### config.mk
export PLATFORM = ihp-sg13g2
export DESIGN_NAME = risc_spm_control_unit
export DESIGN_NICKNAME = d
export VERILOG_FILES = /design/src/rtl/risc_spm_control_unit.sv
export SDC_FILE = /design/constraint.sdc
export NUM_CORES = 1
export LEC_CHECK = 0
export BUFFER_PORTS_ARGS = -buffer_cell sg13g2_buf_2
export CAP_MARGIN = 20
export CELL_PAD_IN_SITES_DETAIL_PLACEMENT = 1
export CELL_PAD_IN_SITES_GLOBAL_PLACEMENT = 1
export CORE_AREA = 25 25 88 91
export CTS_BUF_LIST = sg13g2_buf_16
export CTS_CLUSTER_DIAMETER = 60
export DETAILED_ROUTE_END_ITERATION = 7
export DIE_AREA = 0 0 113 116
export GPL_ROUTABILITY_DRIVEN = 0
export PLACE_DENSITY_LB_ADDON = 0.1
export SYNTH_ARGS = -nofsm -noshare
export SYNTH_HDL_FRONTEND = slang
export SYNTH_SLANG_ARGS = --single-unit
### constraint.sdc
create_clock -name clk -period 2 [get_ports clk]
set_clock_uncertainty 0.05 [all_clocks]
set_input_delay 0.2 -clock clk [delete_from_list [all_inputs] [get_ports clk]]
set_output_delay 0.2 -clock clk [all_outputs]
set_load 0.01 [all_outputs]
### src/rtl/risc_spm_control_unit.sv
`default_nettype none
// ============================================================================
// Module   : risc_spm_control_unit
// Brief    : Fetch/decode/execute sequencer for the 8-bit RISC SPM datapath.
// Revision : 1.0
// ============================================================================
module risc_spm_control_unit #(
  parameter int WORD_SIZE = 8
) (
  input  logic                 clk,
  input  logic                 rst,
  input  logic [WORD_SIZE-1:0] instruction,
  input  logic                 zero,
  output logic                 Load_R0,
  output logic                 Load_R1,
  output logic                 Load_R2,
  output logic                 Load_R3,
  output logic                 Load_PC,
  output logic                 Inc_PC,
  output logic [2:0]           Sel_Bus_1_Mux,
  output logic [1:0]           Sel_Bus_2_Mux,
  output logic                 Load_IR,
  output logic                 Load_Add_R,
  output logic                 Load_Reg_Y,
  output logic                 Load_Reg_Z,
  output logic                 write,
  output logic                 illegal,
  output logic [3:0]           state
);

  typedef enum logic [3:0] {
    S_IDLE = 4'd0,  S_FET1 = 4'd1,  S_FET2 = 4'd2, S_DEC  = 4'd3,
    S_EX1  = 4'd4,  S_RD1  = 4'd5,  S_RD2  = 4'd6, S_WR1  = 4'd7,
    S_WR2  = 4'd8,  S_BR1  = 4'd9,  S_BR2  = 4'd10, S_HALT = 4'd11
  } state_t;

  localparam logic [3:0] c_OP_NOP  = 4'd0;
  localparam logic [3:0] c_OP_ADD  = 4'd1;
  localparam logic [3:0] c_OP_SUB  = 4'd2;
  localparam logic [3:0] c_OP_AND  = 4'd3;
  localparam logic [3:0] c_OP_NOT  = 4'd4;
  localparam logic [3:0] c_OP_RD   = 4'd5;
  localparam logic [3:0] c_OP_WR   = 4'd6;
  localparam logic [3:0] c_OP_BR   = 4'd7;
  localparam logic [3:0] c_OP_BRZ  = 4'd8;
  localparam logic [3:0] c_OP_HALT = 4'd15;

  localparam logic [2:0] c_SEL1_PC   = 3'd4;
  localparam logic [1:0] c_SEL2_ALU  = 2'd0;
  localparam logic [1:0] c_SEL2_BUS1 = 2'd1;
  localparam logic [1:0] c_SEL2_MEM  = 2'd2;

  state_t     r_state;
  state_t     w_next;
  logic       r_illegal;
  logic       w_set_illegal;
  logic [3:0] w_load_r;

  logic [3:0] w_opcode;
  logic [1:0] w_src;
  logic [1:0] w_dest;

  assign w_opcode = instruction[WORD_SIZE-1 -: 4];
  assign w_src    = instruction[3:2];
  assign w_dest   = instruction[1:0];

  always_ff @(posedge clk) begin
    if (rst) begin
      r_state   <= S_IDLE;
      r_illegal <= 1'b0;
    end else begin
      r_state <= w_next;
      if (w_set_illegal) r_illegal <= 1'b1;
    end
  end

  always_comb begin
    w_next        = S_IDLE;
    w_set_illegal = 1'b0;
    w_load_r      = 4'b0000;
    Load_PC       = 1'b0;
    Inc_PC        = 1'b0;
    Sel_Bus_1_Mux = 3'd0;
    Sel_Bus_2_Mux = c_SEL2_ALU;
    Load_IR       = 1'b0;
    Load_Add_R    = 1'b0;
    Load_Reg_Y    = 1'b0;
    Load_Reg_Z    = 1'b0;
    write         = 1'b0;
    case (r_state)
      S_IDLE: w_next = S_FET1;
      S_FET1: begin
        Sel_Bus_1_Mux = c_SEL1_PC;
        Sel_Bus_2_Mux = c_SEL2_BUS1;
        Load_Add_R    = 1'b1;
        w_next        = S_FET2;
      end
      S_FET2: begin
        Sel_Bus_2_Mux = c_SEL2_MEM;
        Load_IR       = 1'b1;
        Inc_PC        = 1'b1;
        w_next        = S_DEC;
      end
      S_DEC: begin
        case (w_opcode)
          c_OP_NOP: w_next = S_FET1;
          c_OP_ADD, c_OP_SUB, c_OP_AND: begin
            Sel_Bus_1_Mux = {1'b0, w_src};
            Sel_Bus_2_Mux = c_SEL2_BUS1;
            Load_Reg_Y    = 1'b1;
            w_next        = S_EX1;
          end
          c_OP_NOT: begin
            Sel_Bus_1_Mux = {1'b0, w_src};
            Sel_Bus_2_Mux = c_SEL2_ALU;
            Load_Reg_Z    = 1'b1;
            w_load_r      = 4'd1 << w_dest;
            w_next        = S_FET1;
          end
          c_OP_RD, c_OP_WR, c_OP_BR: begin
            Sel_Bus_1_Mux = c_SEL1_PC;
            Sel_Bus_2_Mux = c_SEL2_BUS1;
            Load_Add_R    = 1'b1;
            w_next        = (w_opcode == c_OP_RD) ? S_RD1 :
                            (w_opcode == c_OP_WR) ? S_WR1 : S_BR1;
          end
          c_OP_BRZ: begin
            if (zero) begin
              Sel_Bus_1_Mux = c_SEL1_PC;
              Sel_Bus_2_Mux = c_SEL2_BUS1;
              Load_Add_R    = 1'b1;
              w_next        = S_BR1;
            end else begin
              // Not taken: step the PC over the branch-target byte.
              Inc_PC = 1'b1;
              w_next = S_FET1;
            end
          end
          c_OP_HALT: w_next = S_HALT;
          default: begin
            w_set_illegal = 1'b1;
            w_next        = S_HALT;
          end
        endcase
      end
      S_EX1: begin
        Sel_Bus_1_Mux = {1'b0, w_dest};
        Sel_Bus_2_Mux = c_SEL2_ALU;
        Load_Reg_Z    = 1'b1;
        w_load_r      = 4'd1 << w_dest;
        w_next        = S_FET1;
      end
      S_RD1, S_WR1: begin
        Sel_Bus_2_Mux = c_SEL2_MEM;
        Load_Add_R    = 1'b1;
        Inc_PC        = 1'b1;
        w_next        = (r_state == S_RD1) ? S_RD2 : S_WR2;
      end
      S_RD2: begin
        Sel_Bus_2_Mux = c_SEL2_MEM;
        w_load_r      = 4'd1 << w_dest;
        w_next        = S_FET1;
      end
      S_WR2: begin
        Sel_Bus_1_Mux = {1'b0, w_src};
        write         = 1'b1;
        w_next        = S_FET1;
      end
      S_BR1: begin
        Sel_Bus_2_Mux = c_SEL2_MEM;
        Load_Add_R    = 1'b1;
        w_next        = S_BR2;
      end
      S_BR2: begin
        Sel_Bus_2_Mux = c_SEL2_MEM;
        Load_PC       = 1'b1;
        w_next        = S_FET1;
      end
      S_HALT: w_next = S_HALT;
      default: w_next = S_IDLE;
    endcase
  end

  assign Load_R0 = w_load_r[0];
  assign Load_R1 = w_load_r[1];
  assign Load_R2 = w_load_r[2];
  assign Load_R3 = w_load_r[3];
  assign illegal = r_illegal;
  assign state   = r_state;

endmodule
`default_nettype wire

Yosys cells after proc, flatten, opt, wreduce, memory -nomap -nowiden
Index checks and enable logic that the tools add are counted.
{ "totals": {"inputBits": 11, "reg_bits": 5, "output_inout_bits": 21, "wordCells": 66} }
{ "op_classes": {"shift": 1, "n_eq_ne": 20, "n_mux": 29, "reduce_logical": 14} }
{ "op_table": {"columns": ["op", "count"], "rows": [
  ["4-bit by 3-bit equality test with 1-bit output, second input constant", 8],
  ["4-bit case mux with 7 select lines", 1],
  ["4-bit equality test, second input constant", 6],
  ["4-bit 2-to-1 mux", 5],
  ["4-bit by 2-bit equality test with 1-bit output, second input constant", 4],
  ["4-bit case mux with 4 select lines", 1],
  ["1-bit 2-to-1 mux", 12],
  ["3-bit case mux with 4 select lines", 1],
  ["6-bit OR reduction", 2],
  ["1-bit case mux with 2 select lines", 5],
  ["10-bit OR reduction", 1],
  ["3-bit case mux with 3 select lines", 1],
  ["3-bit OR reduction", 3],
  ["4-bit by 1-bit equality test with 1-bit output, second input constant", 2],
  ["4-bit logical NOT", 2],
  ["4-bit case mux with 2 select lines", 1],
  ["4-bit OR reduction", 2],
  ["2-bit case mux with 3 select lines", 1],
  ["2-bit OR reduction", 3],
  ["5-bit OR reduction", 1],
  ["1-bit by 2-bit << shifter with 4-bit output, first input constant", 1],
  ["3-bit 2-to-1 mux", 1]
]} }

Depth between registers and ports, before layout
Gate-level depths: netlist (run 1).
{ "depth": {"ltp_word": 5, "ltp_mapped": 5, "depth_no_buf": 4} }

Least setup slack after synthesis (run 1)
No wires, ideal clock.
{ "synth_path": {"kind": "flip-flop to output port", "startpoint": "register r_state[0], in the netlist state[0]", "endpoint": "output port Load_R0", "stages_incl_launch_ff": 6, "arrival_ns": 0.834, "n_path_buf": 1, "slack_ns": 0.916, "required_ns": 1.750, "cell_sequence": "dfrbpq_1 buf_8 and2_2 nand4_1 a21o_1 nor3_1"} }
{ "synth_between": {"elab_chain_cells": 3, "elab_cells_between_ends": 5, "classes_between": "eq/ne (3); mux (1); reduce/logical (1)"} }
{ "synth_rtl": {"columns": ["element", "line_no", "rtl"], "rows": [
  ["start, declared", "53", "state_t r_state;"],
  ["start signal, assigned", "72", "r_state <= w_next;"],
  ["4-bit by 3-bit equality test with 1-bit output", "90", "case (r_state)"],
  ["2-bit OR reduction (no source line)", null, null],
  ["4-bit case mux with 2 select lines *", "90", null],
  ["end, declared", "14", "output logic Load_R0,"]
]} }
Mark *: on every way between the ends. The rest lies on a longest branch, timed or not.

Worst setup path in the final report (run 1)
{ "layout_path": {"startpoint": "register r_state[0], in the netlist state[0]", "endpoint": "output port Load_R2"} }
{ "layout_between": {"elab_chain_cells": 3, "elab_cells_between_ends": 5, "classes_between": "eq/ne (3); mux (1); reduce/logical (1)"} }
{ "layout_rtl": {"columns": ["element", "line_no", "rtl"], "rows": [
  ["4-bit by 3-bit equality test with 1-bit output", "90", null],
  ["2-bit OR reduction (no source line)", null, null],
  ["4-bit case mux with 2 select lines *", "90", null],
  ["end, declared", "16", "output logic Load_R2,"]
]} }
Marked as above.

==> results.py, run 1 <==
metrics = {
    "run_status": {
        "status": "finished, final reports clean",
    },
    "cts": {
        "cts_hold_buffers": 0,
        "cts-buffers-inserted": 3,
        "htreeDepth": 1,
        "clk_path_buf_depth": 2,
        "clk_pin_slew_ps": 20,
        "cts_setup_buffers": 0,
        "cts_resized": 0,
        "clock_sinks": 5,
        "cts_tree": "done",
        "clkLatencyLatePin_ps": 120,
        "cts_root_buffer": "buf_16",
    },
    "power_and_ir_drop": {
        "total_leakage_power_uw": 0.148,
        "clockPowerShare_pct": 52.3,
        "swShare_pct": 20.8,
        "power.net_switching_uw": 106,
        "peakVddDrop_uv": 408,
        "pwr-share-comb_pct": 18.4,
        "power_density_nw_per_um2": 334,
        "p_int_uw": 401,
        "seqPwrFrac_pct": 29.4,
    },
    "global_route": {
        "gr-usage-all-layers_pct": 3.59,
        "grt_pass1_vias": 820,
        "gr-total-overflow": 0,
        "antenna_found_initial": 0,
        "grt_start_max_net_pins": 8,
        "grt_first_pass_wirelength_um": 5310,
    },
    "critical_path": {
        "rrSetupSlack_ps": 940,
        "required_ps": 1750,
        "crit_arrival_ps": 1160,
        "cp_max_fo": 6,
        "reg2reg_depth": 6,
        "cp-end-kind": "output pin",
        "path_class": "register to output pin",
        "start_kind": "register",
    },
    "sta": {
        "drv_fanout": 0,
        "relSlewSlack_pct": 91.5,
        "slew_viol_final": 0,
        "rsz0062_at_grt": "false",
        "holdWs_ps": 187,
        "fin_tns_setup_ps": 0,
        "layout_setup_ws_ps": 588,
        "worst_slew_pin_slew_ps": 212,
        "setup_viol": 0,
        "fin_crit_ps": 1410,
        "layout_worst_path_cycle_share_pct": 70.6,
        "hold_viol": 0,
        "max_freq_ghz": 0.708,
    },
    "cells_and_area": {
        "layout.area.seq_sq_um": 245,
        "mostFrequentLayoutCells": "buf_2 (31), nor3_1 (14), inv_1 (12)",
        "final_layout_size_suffix_gt1_share_pct": 26.3,
        "multi_input_area_sq_um": 706,
        "syn2layout_area_growth_pct": 37.4,
        "fin_nets": 149,
        "antenna_cells": 0,
        "fill_cells": 330,
        "layout.cells.most_common": "buf_2",
        "final_area_sq_um": 1520,
    },
    "drt": {
        "final_antenna_net_count": 0,
        "vias_per_cell": 5.53,
        "top_layer": "Metal3",
        "route.detailed.drc": 0,
        "wire_per_inst_um": 24.2,
        "wl_metal3_um": 1380,
        "wl_um": 3310,
        "via_count": 757,
        "wl_metal4_um": 0,
        "drt-initial-drc-count": 85,
        "drtPass1Iterations": 4,
        "wl_metal2_um": 1930,
    },
    "floorplan": {
        "nWellTaps": 0,
        "core_area_sq_um": 4010,
        "dieArea_sq_um": 13100,
        "die_h_um": 116,
        "dieWidth_um": 113,
        "initial_core_util_pct": 27.6,
        "fp-row-count": 17,
        "ioPinCount": 32,
    },
    "place": {
        "port_buffers": 31,
        "dpl.hpwl_um": 2860,
        "placed_cell_area_sq_um": 1380,
        "pre_cts_ws_ps": 704,
    },
    "yosys": {
        "synth_top_cell_area_share_pct": 22.1,
        "synth_area_per_cell_sq_um": 11.4,
        "syn_inst": 97,
        "yosys-top-cells-area": "dfrbpq_1 (22%), nor3_1 (11%), o21ai_1 (7.4%), inv_1 (5.4%), nand2_1 (5.2%)",
        "ys_seq_area_share_pct": 22.1,
        "ys_warn_count": 1,
        "syn_area_sq_um": 1110,
        "ys_ff_latch": 5,
        "synthDominantAreaCellType": "dfrbpq_1",
        "yosysUniqueCellTypes": 27,
    },
    "min_path": {
        "hold_class": "input pin to register",
        "hold_depth": 2,
    },
    "flow_run": {
        "cap_violations": 0,
    },
}
==> synth_stat cells <==
library cell / number
nor3_1: 14
inv_1: 11
o21ai_1: 9
nand2_1: 8
nor2_1: 7
a21oi_1: 6
nand2b_1: 6
dfrbpq_1: 5
a221oi_1: 3
a22oi_1: 3
and3_1: 3
buf_2: 3
nor4_1: 3
buf_8: 2
nand3_1: 2
a21o_1: 1
and2_1: 1
and2_2: 1
and4_1: 1
buf_4: 1
nand4_1: 1
nor2_2: 1
nor2b_1: 1
or2_1: 1
or3_1: 1
tiehi: 1
xnor2_1: 1
==> worst paths after layout <==
path / start / end
worst max-delay path: state[0] / Load_R2
worst min-delay path: rst / illegal
worst max register to register: state[2] / state[3]
worst min register to register: illegal / illegal
==> power groups by stage <==
stage	Sequential [uW]	Clock [uW]	Combinational (uW)
2_1_floorplan	148	0	61.5
3_3_place_gp	150	0	95.2
3_5_place_dp	150	0	94.8
4_1_cts	149	266	95.1
5_1_grt	150	275	105
6_report	149	265	93.2
==> sequential cells by signal (all words and copies together), names as in the netlist <==
name,count
illegal,1
state,4
==> area by class of cell <==
cell class              instances  area share (%)
flip-flops and latches          5            16.1
inverters                      11            3.94
repair buffers                 38            21.8
clock buffers                   3            8.95
tie cells                       5            2.39
clock inverters                 1           0.358
multi-input cells              74            46.4
==> critical path, cell delays in order (launching register included) <==
cell and delay (ps):
dfrbpq_1 220, buf_1 140, and2_2 150, nand4_1 150
a21o_1 180, nor3_1 100, buf_2 110
==> through the flow <==
stage / cells / util [%] / total power, uW
2_1_floorplan: 101 / - / 210
3_3_place_gp: 133 / 34.4 / 245
3_5_place_dp: 133 / 34.4 / 245
4_1_cts: 137 / 37.9 / 510
5_1_grt: 137 / 37.9 / 531
6_report: 137 / 37.9 / 507
==> routing by layer <==
| layer | global-route usage [%] | up-vias |
|---|---|---|
| Metal2 | 9.28 | 339 |
| Metal1 | - | 418 |
| Metal4 | 0 | 0 |
| Metal3 | 5.46 | 0 |
| Metal5 | 0 | - |
==> cell families after synthesis <==
group / Yosys count / share of synthesized area [%]
xor gates and xnor gates: 1 / 1.31
AOI/OAI and AO/OA: 22 / 20.3
and+or+nand+nor: 51 / 42.1
other: 1 / 0.656
DFF: 5 / 22.1
buffers and inverters: 17 / 13.4
Power figures use the tool's default switching activity.
==> inputs of run 2 (changes only) <==
Clock period 2 ns to 1.25 ns, I/O delays scaled along.
==> run 2 against run 1 <==
  * Non-clock buffer count grew 4
  * Final cell count grew 2.9%
  * Via count grew 5.2%
  * Global-route usage grew 0.25 points
  * Final area grew 3.1%
  * Flip-flop and latch count is the same
  * Count of clock-buffer cells in the layout is the same
  * Die area is the same
  * First-iteration DRC count shrank 21%
  * Clock power grew 63%
  * Combinational power grew 67%
  * Register-to-register slack lost 730 ps
  * Critical endpoint unchanged
==> results.py, run 2 (synthesized netlist as in run 1, its figures left out) <==
metrics = {
    "run_status": {
        "status": "finished, final reports clean",
    },
    "drt": {
        "route.detailed.drc": 0,
        "drt-initial-drc-count": 67,
        "wl_um": 3610,
        "via_count": 796,
        "final_antenna_net_count": 0,
        "vias_per_cell": 5.65,
        "wire_per_inst_um": 25.6,
        "drtPass1Iterations": 4,
    },
    "global_route": {
        "busiest_layer": "Metal2",
        "grt_use_metal3_pct": 5.32,
        "metal2_usage_pct": 10.6,
        "grt_first_pass_wirelength_um": 5460,
        "gr-usage-metal4_pct": 0,
        "grt_pass1_vias": 804,
        "grt_start_max_net_pins": 9,
        "antenna_found_initial": 0,
        "gr-usage-all-layers_pct": 3.84,
        "gr-total-overflow": 0,
    },
    "flow_run": {
        "cap_violations": 0,
    },
    "cells_and_area": {
        "layout.area.seq_sq_um": 247,
        "final_area_sq_um": 1570,
        "fin_nets": 153,
        "largest_reg_flops": 4,
        "multi_input_area_sq_um": 719,
        "fill_cells": 328,
        "syn2layout_area_growth_pct": 41.6,
        "antenna_cells": 0,
        "fin_util_pct": 39.1,
        "layout.cells.most_common": "buf_2",
        "final_layout_size_suffix_gt1_share_pct": 29.1,
        "mostFrequentLayoutCells": "buf_2 (33), nor3_1 (13), inv_1 (12)",
    },
    "cts": {
        "cts_setup_buffers": 0,
        "cts-buffers-inserted": 3,
        "clk_pin_slew_ps": 20,
        "cts_root_buffer": "buf_16",
        "cts_hold_buffers": 0,
        "clkLatencyLatePin_ps": 120,
        "clk_path_buf_depth": 2,
        "clock_sinks": 5,
        "htreeDepth": 1,
        "cts_tree": "done",
    },
    "floorplan": {
        "dieWidth_um": 113,
        "fp-row-count": 17,
        "ioPinCount": 32,
        "die_h_um": 116,
        "dieArea_sq_um": 13100,
        "core_area_sq_um": 4010,
        "initial_core_util_pct": 27.6,
        "nWellTaps": 0,
    },
    "place": {
        "placed_cell_area_sq_um": 1410,
        "port_buffers": 31,
        "dpl.hpwl_um": 3040,
    },
    "critical_path": {
        "start_kind": "register",
        "rr_endpoint": "illegal",
        "cp_max_fo": 8,
        "rrSetupSlack_ps": 210,
        "timing.rr.start": "state[2]",
        "cp-end-kind": "output pin",
        "required_ps": 1080,
        "reg2reg_depth": 5,
        "crit_arrival_ps": 990,
        "path_class": "register to output pin",
    },
    "min_path": {
        "hold_start": "rst",
        "hold_depth": 2,
        "hold_class": "input pin to register",
        "hold_end": "state[1]",
    },
    "sta": {
        "fin_crit_ps": 1170,
        "drv_fanout": 0,
        "layout_worst_path_cycle_share_pct": 93.5,
        "holdWs_ps": 106,
        "max_freq_ghz": 0.855,
        "setup_viol": 0,
        "hold_viol": 0,
        "slew_viol_final": 0,
        "relSlewSlack_pct": 89.5,
        "worst_slew_pin_slew_ps": 264,
    },
    "power_and_ir_drop": {
        "total_leakage_power_uw": 0.145,
        "power_density_nw_per_um2": 529,
        "peakVddDrop_uv": 823,
    },
}
-- run 2: cell type report --
cell class,count,share of cell area (%)
clock buffer,3,8.68
timing repair buffer,42,23.3
multi-input combinational,74,45.8
inverter,11,3.82
sequential,5,15.7
tie,5,2.31
clock inverter,1,0.347
-- run 2: metrics by stage --
step	std cells	TNS, ps	total power (uW)	setup WS, ps
6_report	141	0	829	80.7
5_1_grt	141	-4.24	866	-4.12
4_1_cts	141	0	836	49.3
3_5_place_dp	137	0	398	126
3_3_place_gp	137	0	397	174
2_1_floorplan	101	0	336	241
-- run 2: worst max-delay path by stage --
stage / start / end / slack (ps)
2_1_floorplan: state[0] / Load_R0 / 240
3_3_place_gp: state[1] / Load_R1 / 170
3_5_place_dp: state[1] / Load_R2 / 130
4_1_cts: state[1] / Load_R2 / 50
5_1_grt: state[1] / Load_R2 / -4
6_report: state[1] / Load_R2 / 80
-- run 2: worst max-delay path, stage by stage, from the launching register on --
cell and delay [ps]:
dfrbpq_2 230, and2_2 140, nand4_1 120, a21o_1 170
nor3_1 100, buf_2 120
-- run 2: routing by layer --
metal   vias up  wire (um)
Metal1      425          -
Metal2      358       2140
Metal3       13       1420
Metal4        0         48
Metal5        -          0
-- run 2: timing repair --
action | in CTS | in global routing
resized for setup | 1 | 3
setup endpoints to repair | 1 | 6
pin swaps | 0 | 2
-- run 2: power by group --
group | total (uW) | internal, uW | switching, uW
Clock | 433 | 351 | 82.3
Combinational | 156 | 67.0 | 89.2
Sequential | 240 | 231 | 9.35
Total | 829 | 648 | 181
==> inputs of run 3 (changes only) <==
Settings changed: RECOVER_POWER from default to 50.
==> run 3 against run 2 <==
  * Register-to-register slack about the same
  * Global-route usage unchanged
  * Utilization about the same
  * Non-clock buffer count unchanged
  * Combinational power about the same
  * Routed wire length down 0.19%
  * Final area down 0.12%
  * Sequential power about the same
  * Die area unchanged
  * Final cell count unchanged
==> results.py, run 3 (synthesized netlist as in run 1, its figures left out) <==
metrics = {
    "cts": {
        "cts_setup_buffers": 0,
        "clock_sinks": 5,
        "cts_root_buffer": "buf_16",
        "htreeDepth": 1,
        "cts-buffers-inserted": 3,
        "clk_pin_slew_ps": 20,
        "clk_path_buf_depth": 2,
        "clkLatencyLatePin_ps": 120,
        "cts_tree": "done",
    },
    "power_and_ir_drop": {
        "peakVddDrop_uv": 823,
        "power_density_nw_per_um2": 529,
        "total_leakage_power_uw": 0.145,
        "power.net_switching_uw": 181,
        "p_int_uw": 648,
        "swShare_pct": 21.8,
        "finalPower_uw": 829,
        "seqPwrFrac_pct": 29.0,
        "clockPowerShare_pct": 52.2,
        "pwr-share-comb_pct": 18.8,
    },
    "critical_path": {
        "rrSetupSlack_ps": 210,
        "start_kind": "register",
        "crit_arrival_ps": 990,
        "slowest_stage": "dfrbpq_2",
        "cp-end-kind": "output pin",
        "critPathCapture": "Load_R2",
        "startpoint": "state[1]",
        "cp_cell_sequence": "and2_2 > nand4_1 > a21o_1 > nor3_1 > buf_2",
        "cp_max_fo": 8,
        "slowest_delay_ps": 230,
        "required_ps": 1080,
        "rr_endpoint": "illegal",
        "path_class": "register to output pin",
        "reg2reg_depth": 5,
        "timing.rr.start": "state[2]",
    },
    "drt": {
        "route.detailed.drc": 0,
        "wire_per_inst_um": 25.5,
        "final_antenna_net_count": 0,
        "vias_per_cell": 5.64,
        "drtPass1Iterations": 4,
        "drt-initial-drc-count": 68,
        "wl_um": 3600,
        "via_count": 795,
    },
    "place": {
        "port_buffers": 31,
        "dpl.hpwl_um": 3040,
    },
    "floorplan": {
        "initial_core_util_pct": 27.6,
        "dieArea_sq_um": 13100,
        "die_h_um": 116,
        "core_area_sq_um": 4010,
        "ioPinCount": 32,
        "dieWidth_um": 113,
        "nWellTaps": 0,
        "fp-row-count": 17,
    },
    "cells_and_area": {
        "largest_reg_flops": 4,
        "final_layout_size_suffix_gt1_share_pct": 28.4,
        "mostFrequentLayoutCells": "buf_2 (32), nor3_1 (13), inv_1 (12)",
        "antenna_cells": 0,
        "layout.cells.most_common": "buf_2",
        "fin_nets": 153,
        "syn2layout_area_growth_pct": 41.5,
    },
    "global_route": {
        "grt_first_pass_wirelength_um": 5460,
        "gr-total-overflow": 0,
        "gr-usage-all-layers_pct": 3.84,
        "antenna_found_initial": 0,
        "grt_start_max_net_pins": 9,
        "grt_pass1_vias": 804,
    },
    "sta": {
        "max_freq_ghz": 0.855,
        "hold_viol": 0,
        "fin_crit_ps": 1170,
        "layout_worst_path_cycle_share_pct": 93.5,
        "slew_viol_final": 0,
        "relSlewSlack_pct": 89.5,
        "setup_viol": 0,
        "drv_fanout": 0,
        "fin_tns_setup_ps": 0,
        "worst_slew_pin_slew_ps": 264,
    },
    "flow_run": {
        "cap_violations": 0,
    },
    "run_status": {
        "status": "finished, final reports clean",
    },
    "min_path": {
        "hold_class": "input pin to register",
    },
}
run 3: power by group through the flow:
stage	Sequential, uW	Combinational, uW	Clock, uW
5_1_grt	242	175	449
3_3_place_gp	239	158	0
2_1_floorplan	237	98.4	0
6_report	240	156	433
3_5_place_dp	240	158	0
4_1_cts	240	158	438
run 3: through the flow:
| stage | hold slack, ps | cell area, sq um | setup slack (ps) | cells | utilization (%) |
|---|---|---|---|---|---|
| floorplan | 128 | 1140 | 241 | 101 | - |
| global placement | 227 | 1410 | 174 | 137 | 35.2 |
| detailed placement | 231 | 1410 | 126 | 137 | 35.2 |
| CTS | 104 | 1550 | 49.3 | 141 | 38.7 |
| global route | 115 | 1570 | -4.12 | 141 | 39.0 |
| finish | 106 | 1570 | 80.8 | 141 | 39.0 |
run 3: worst min-delay path by stage:
| stage | from | to | slack [ps] | depth (start not counted) |
|---|---|---|---|---|
| 6_report | rst | state[1] | 110 | 2 |
| 3_5_place_dp | rst | illegal | 230 | 2 |
| 4_1_cts | rst | state[1] | 100 | 2 |
| 3_3_place_gp | illegal | illegal | 230 | 2 |
| 5_1_grt | rst | state[1] | 110 | 2 |
| 2_1_floorplan | rst | illegal | 130 | 1 |
run 3: critical path: cells and delay by family (launching register included):
kind / cells / cell delay, ps
AO/OA/AOI/OAI: 1 / 170
flip-flops: 1 / 230
AND/OR/NAND/NOR: 3 / 360
buffers and inverters: 1 / 120
run 3: cell type report:
type / instances / area [sq um]
fillers: 329 / 2440
multi-input cells: 74 / 719
repair buffers: 42 / 363
flip-flops and latches: 5 / 247
clock buffers: 3 / 136
inverters: 11 / 59.9
tie cells: 5 / 36.3
clock inverters: 1 / 5.44
run 3: routing by layer:
layer,global-route usage [%],wire length [um],vias up,part of all wire (%)
Metal1,-,-,425,-
Metal2,10.6,2130,357,59
Metal3,5.32,1420,13,39
Metal4,0,48,0,1.3
Metal5,0,0,-,0
run 3: repair_timing:
item,4_1_cts,5_1_grt
hold buffers,0,0
resized for setup,1,3
setup endpoints to repair,1,6
pin swaps,0,2
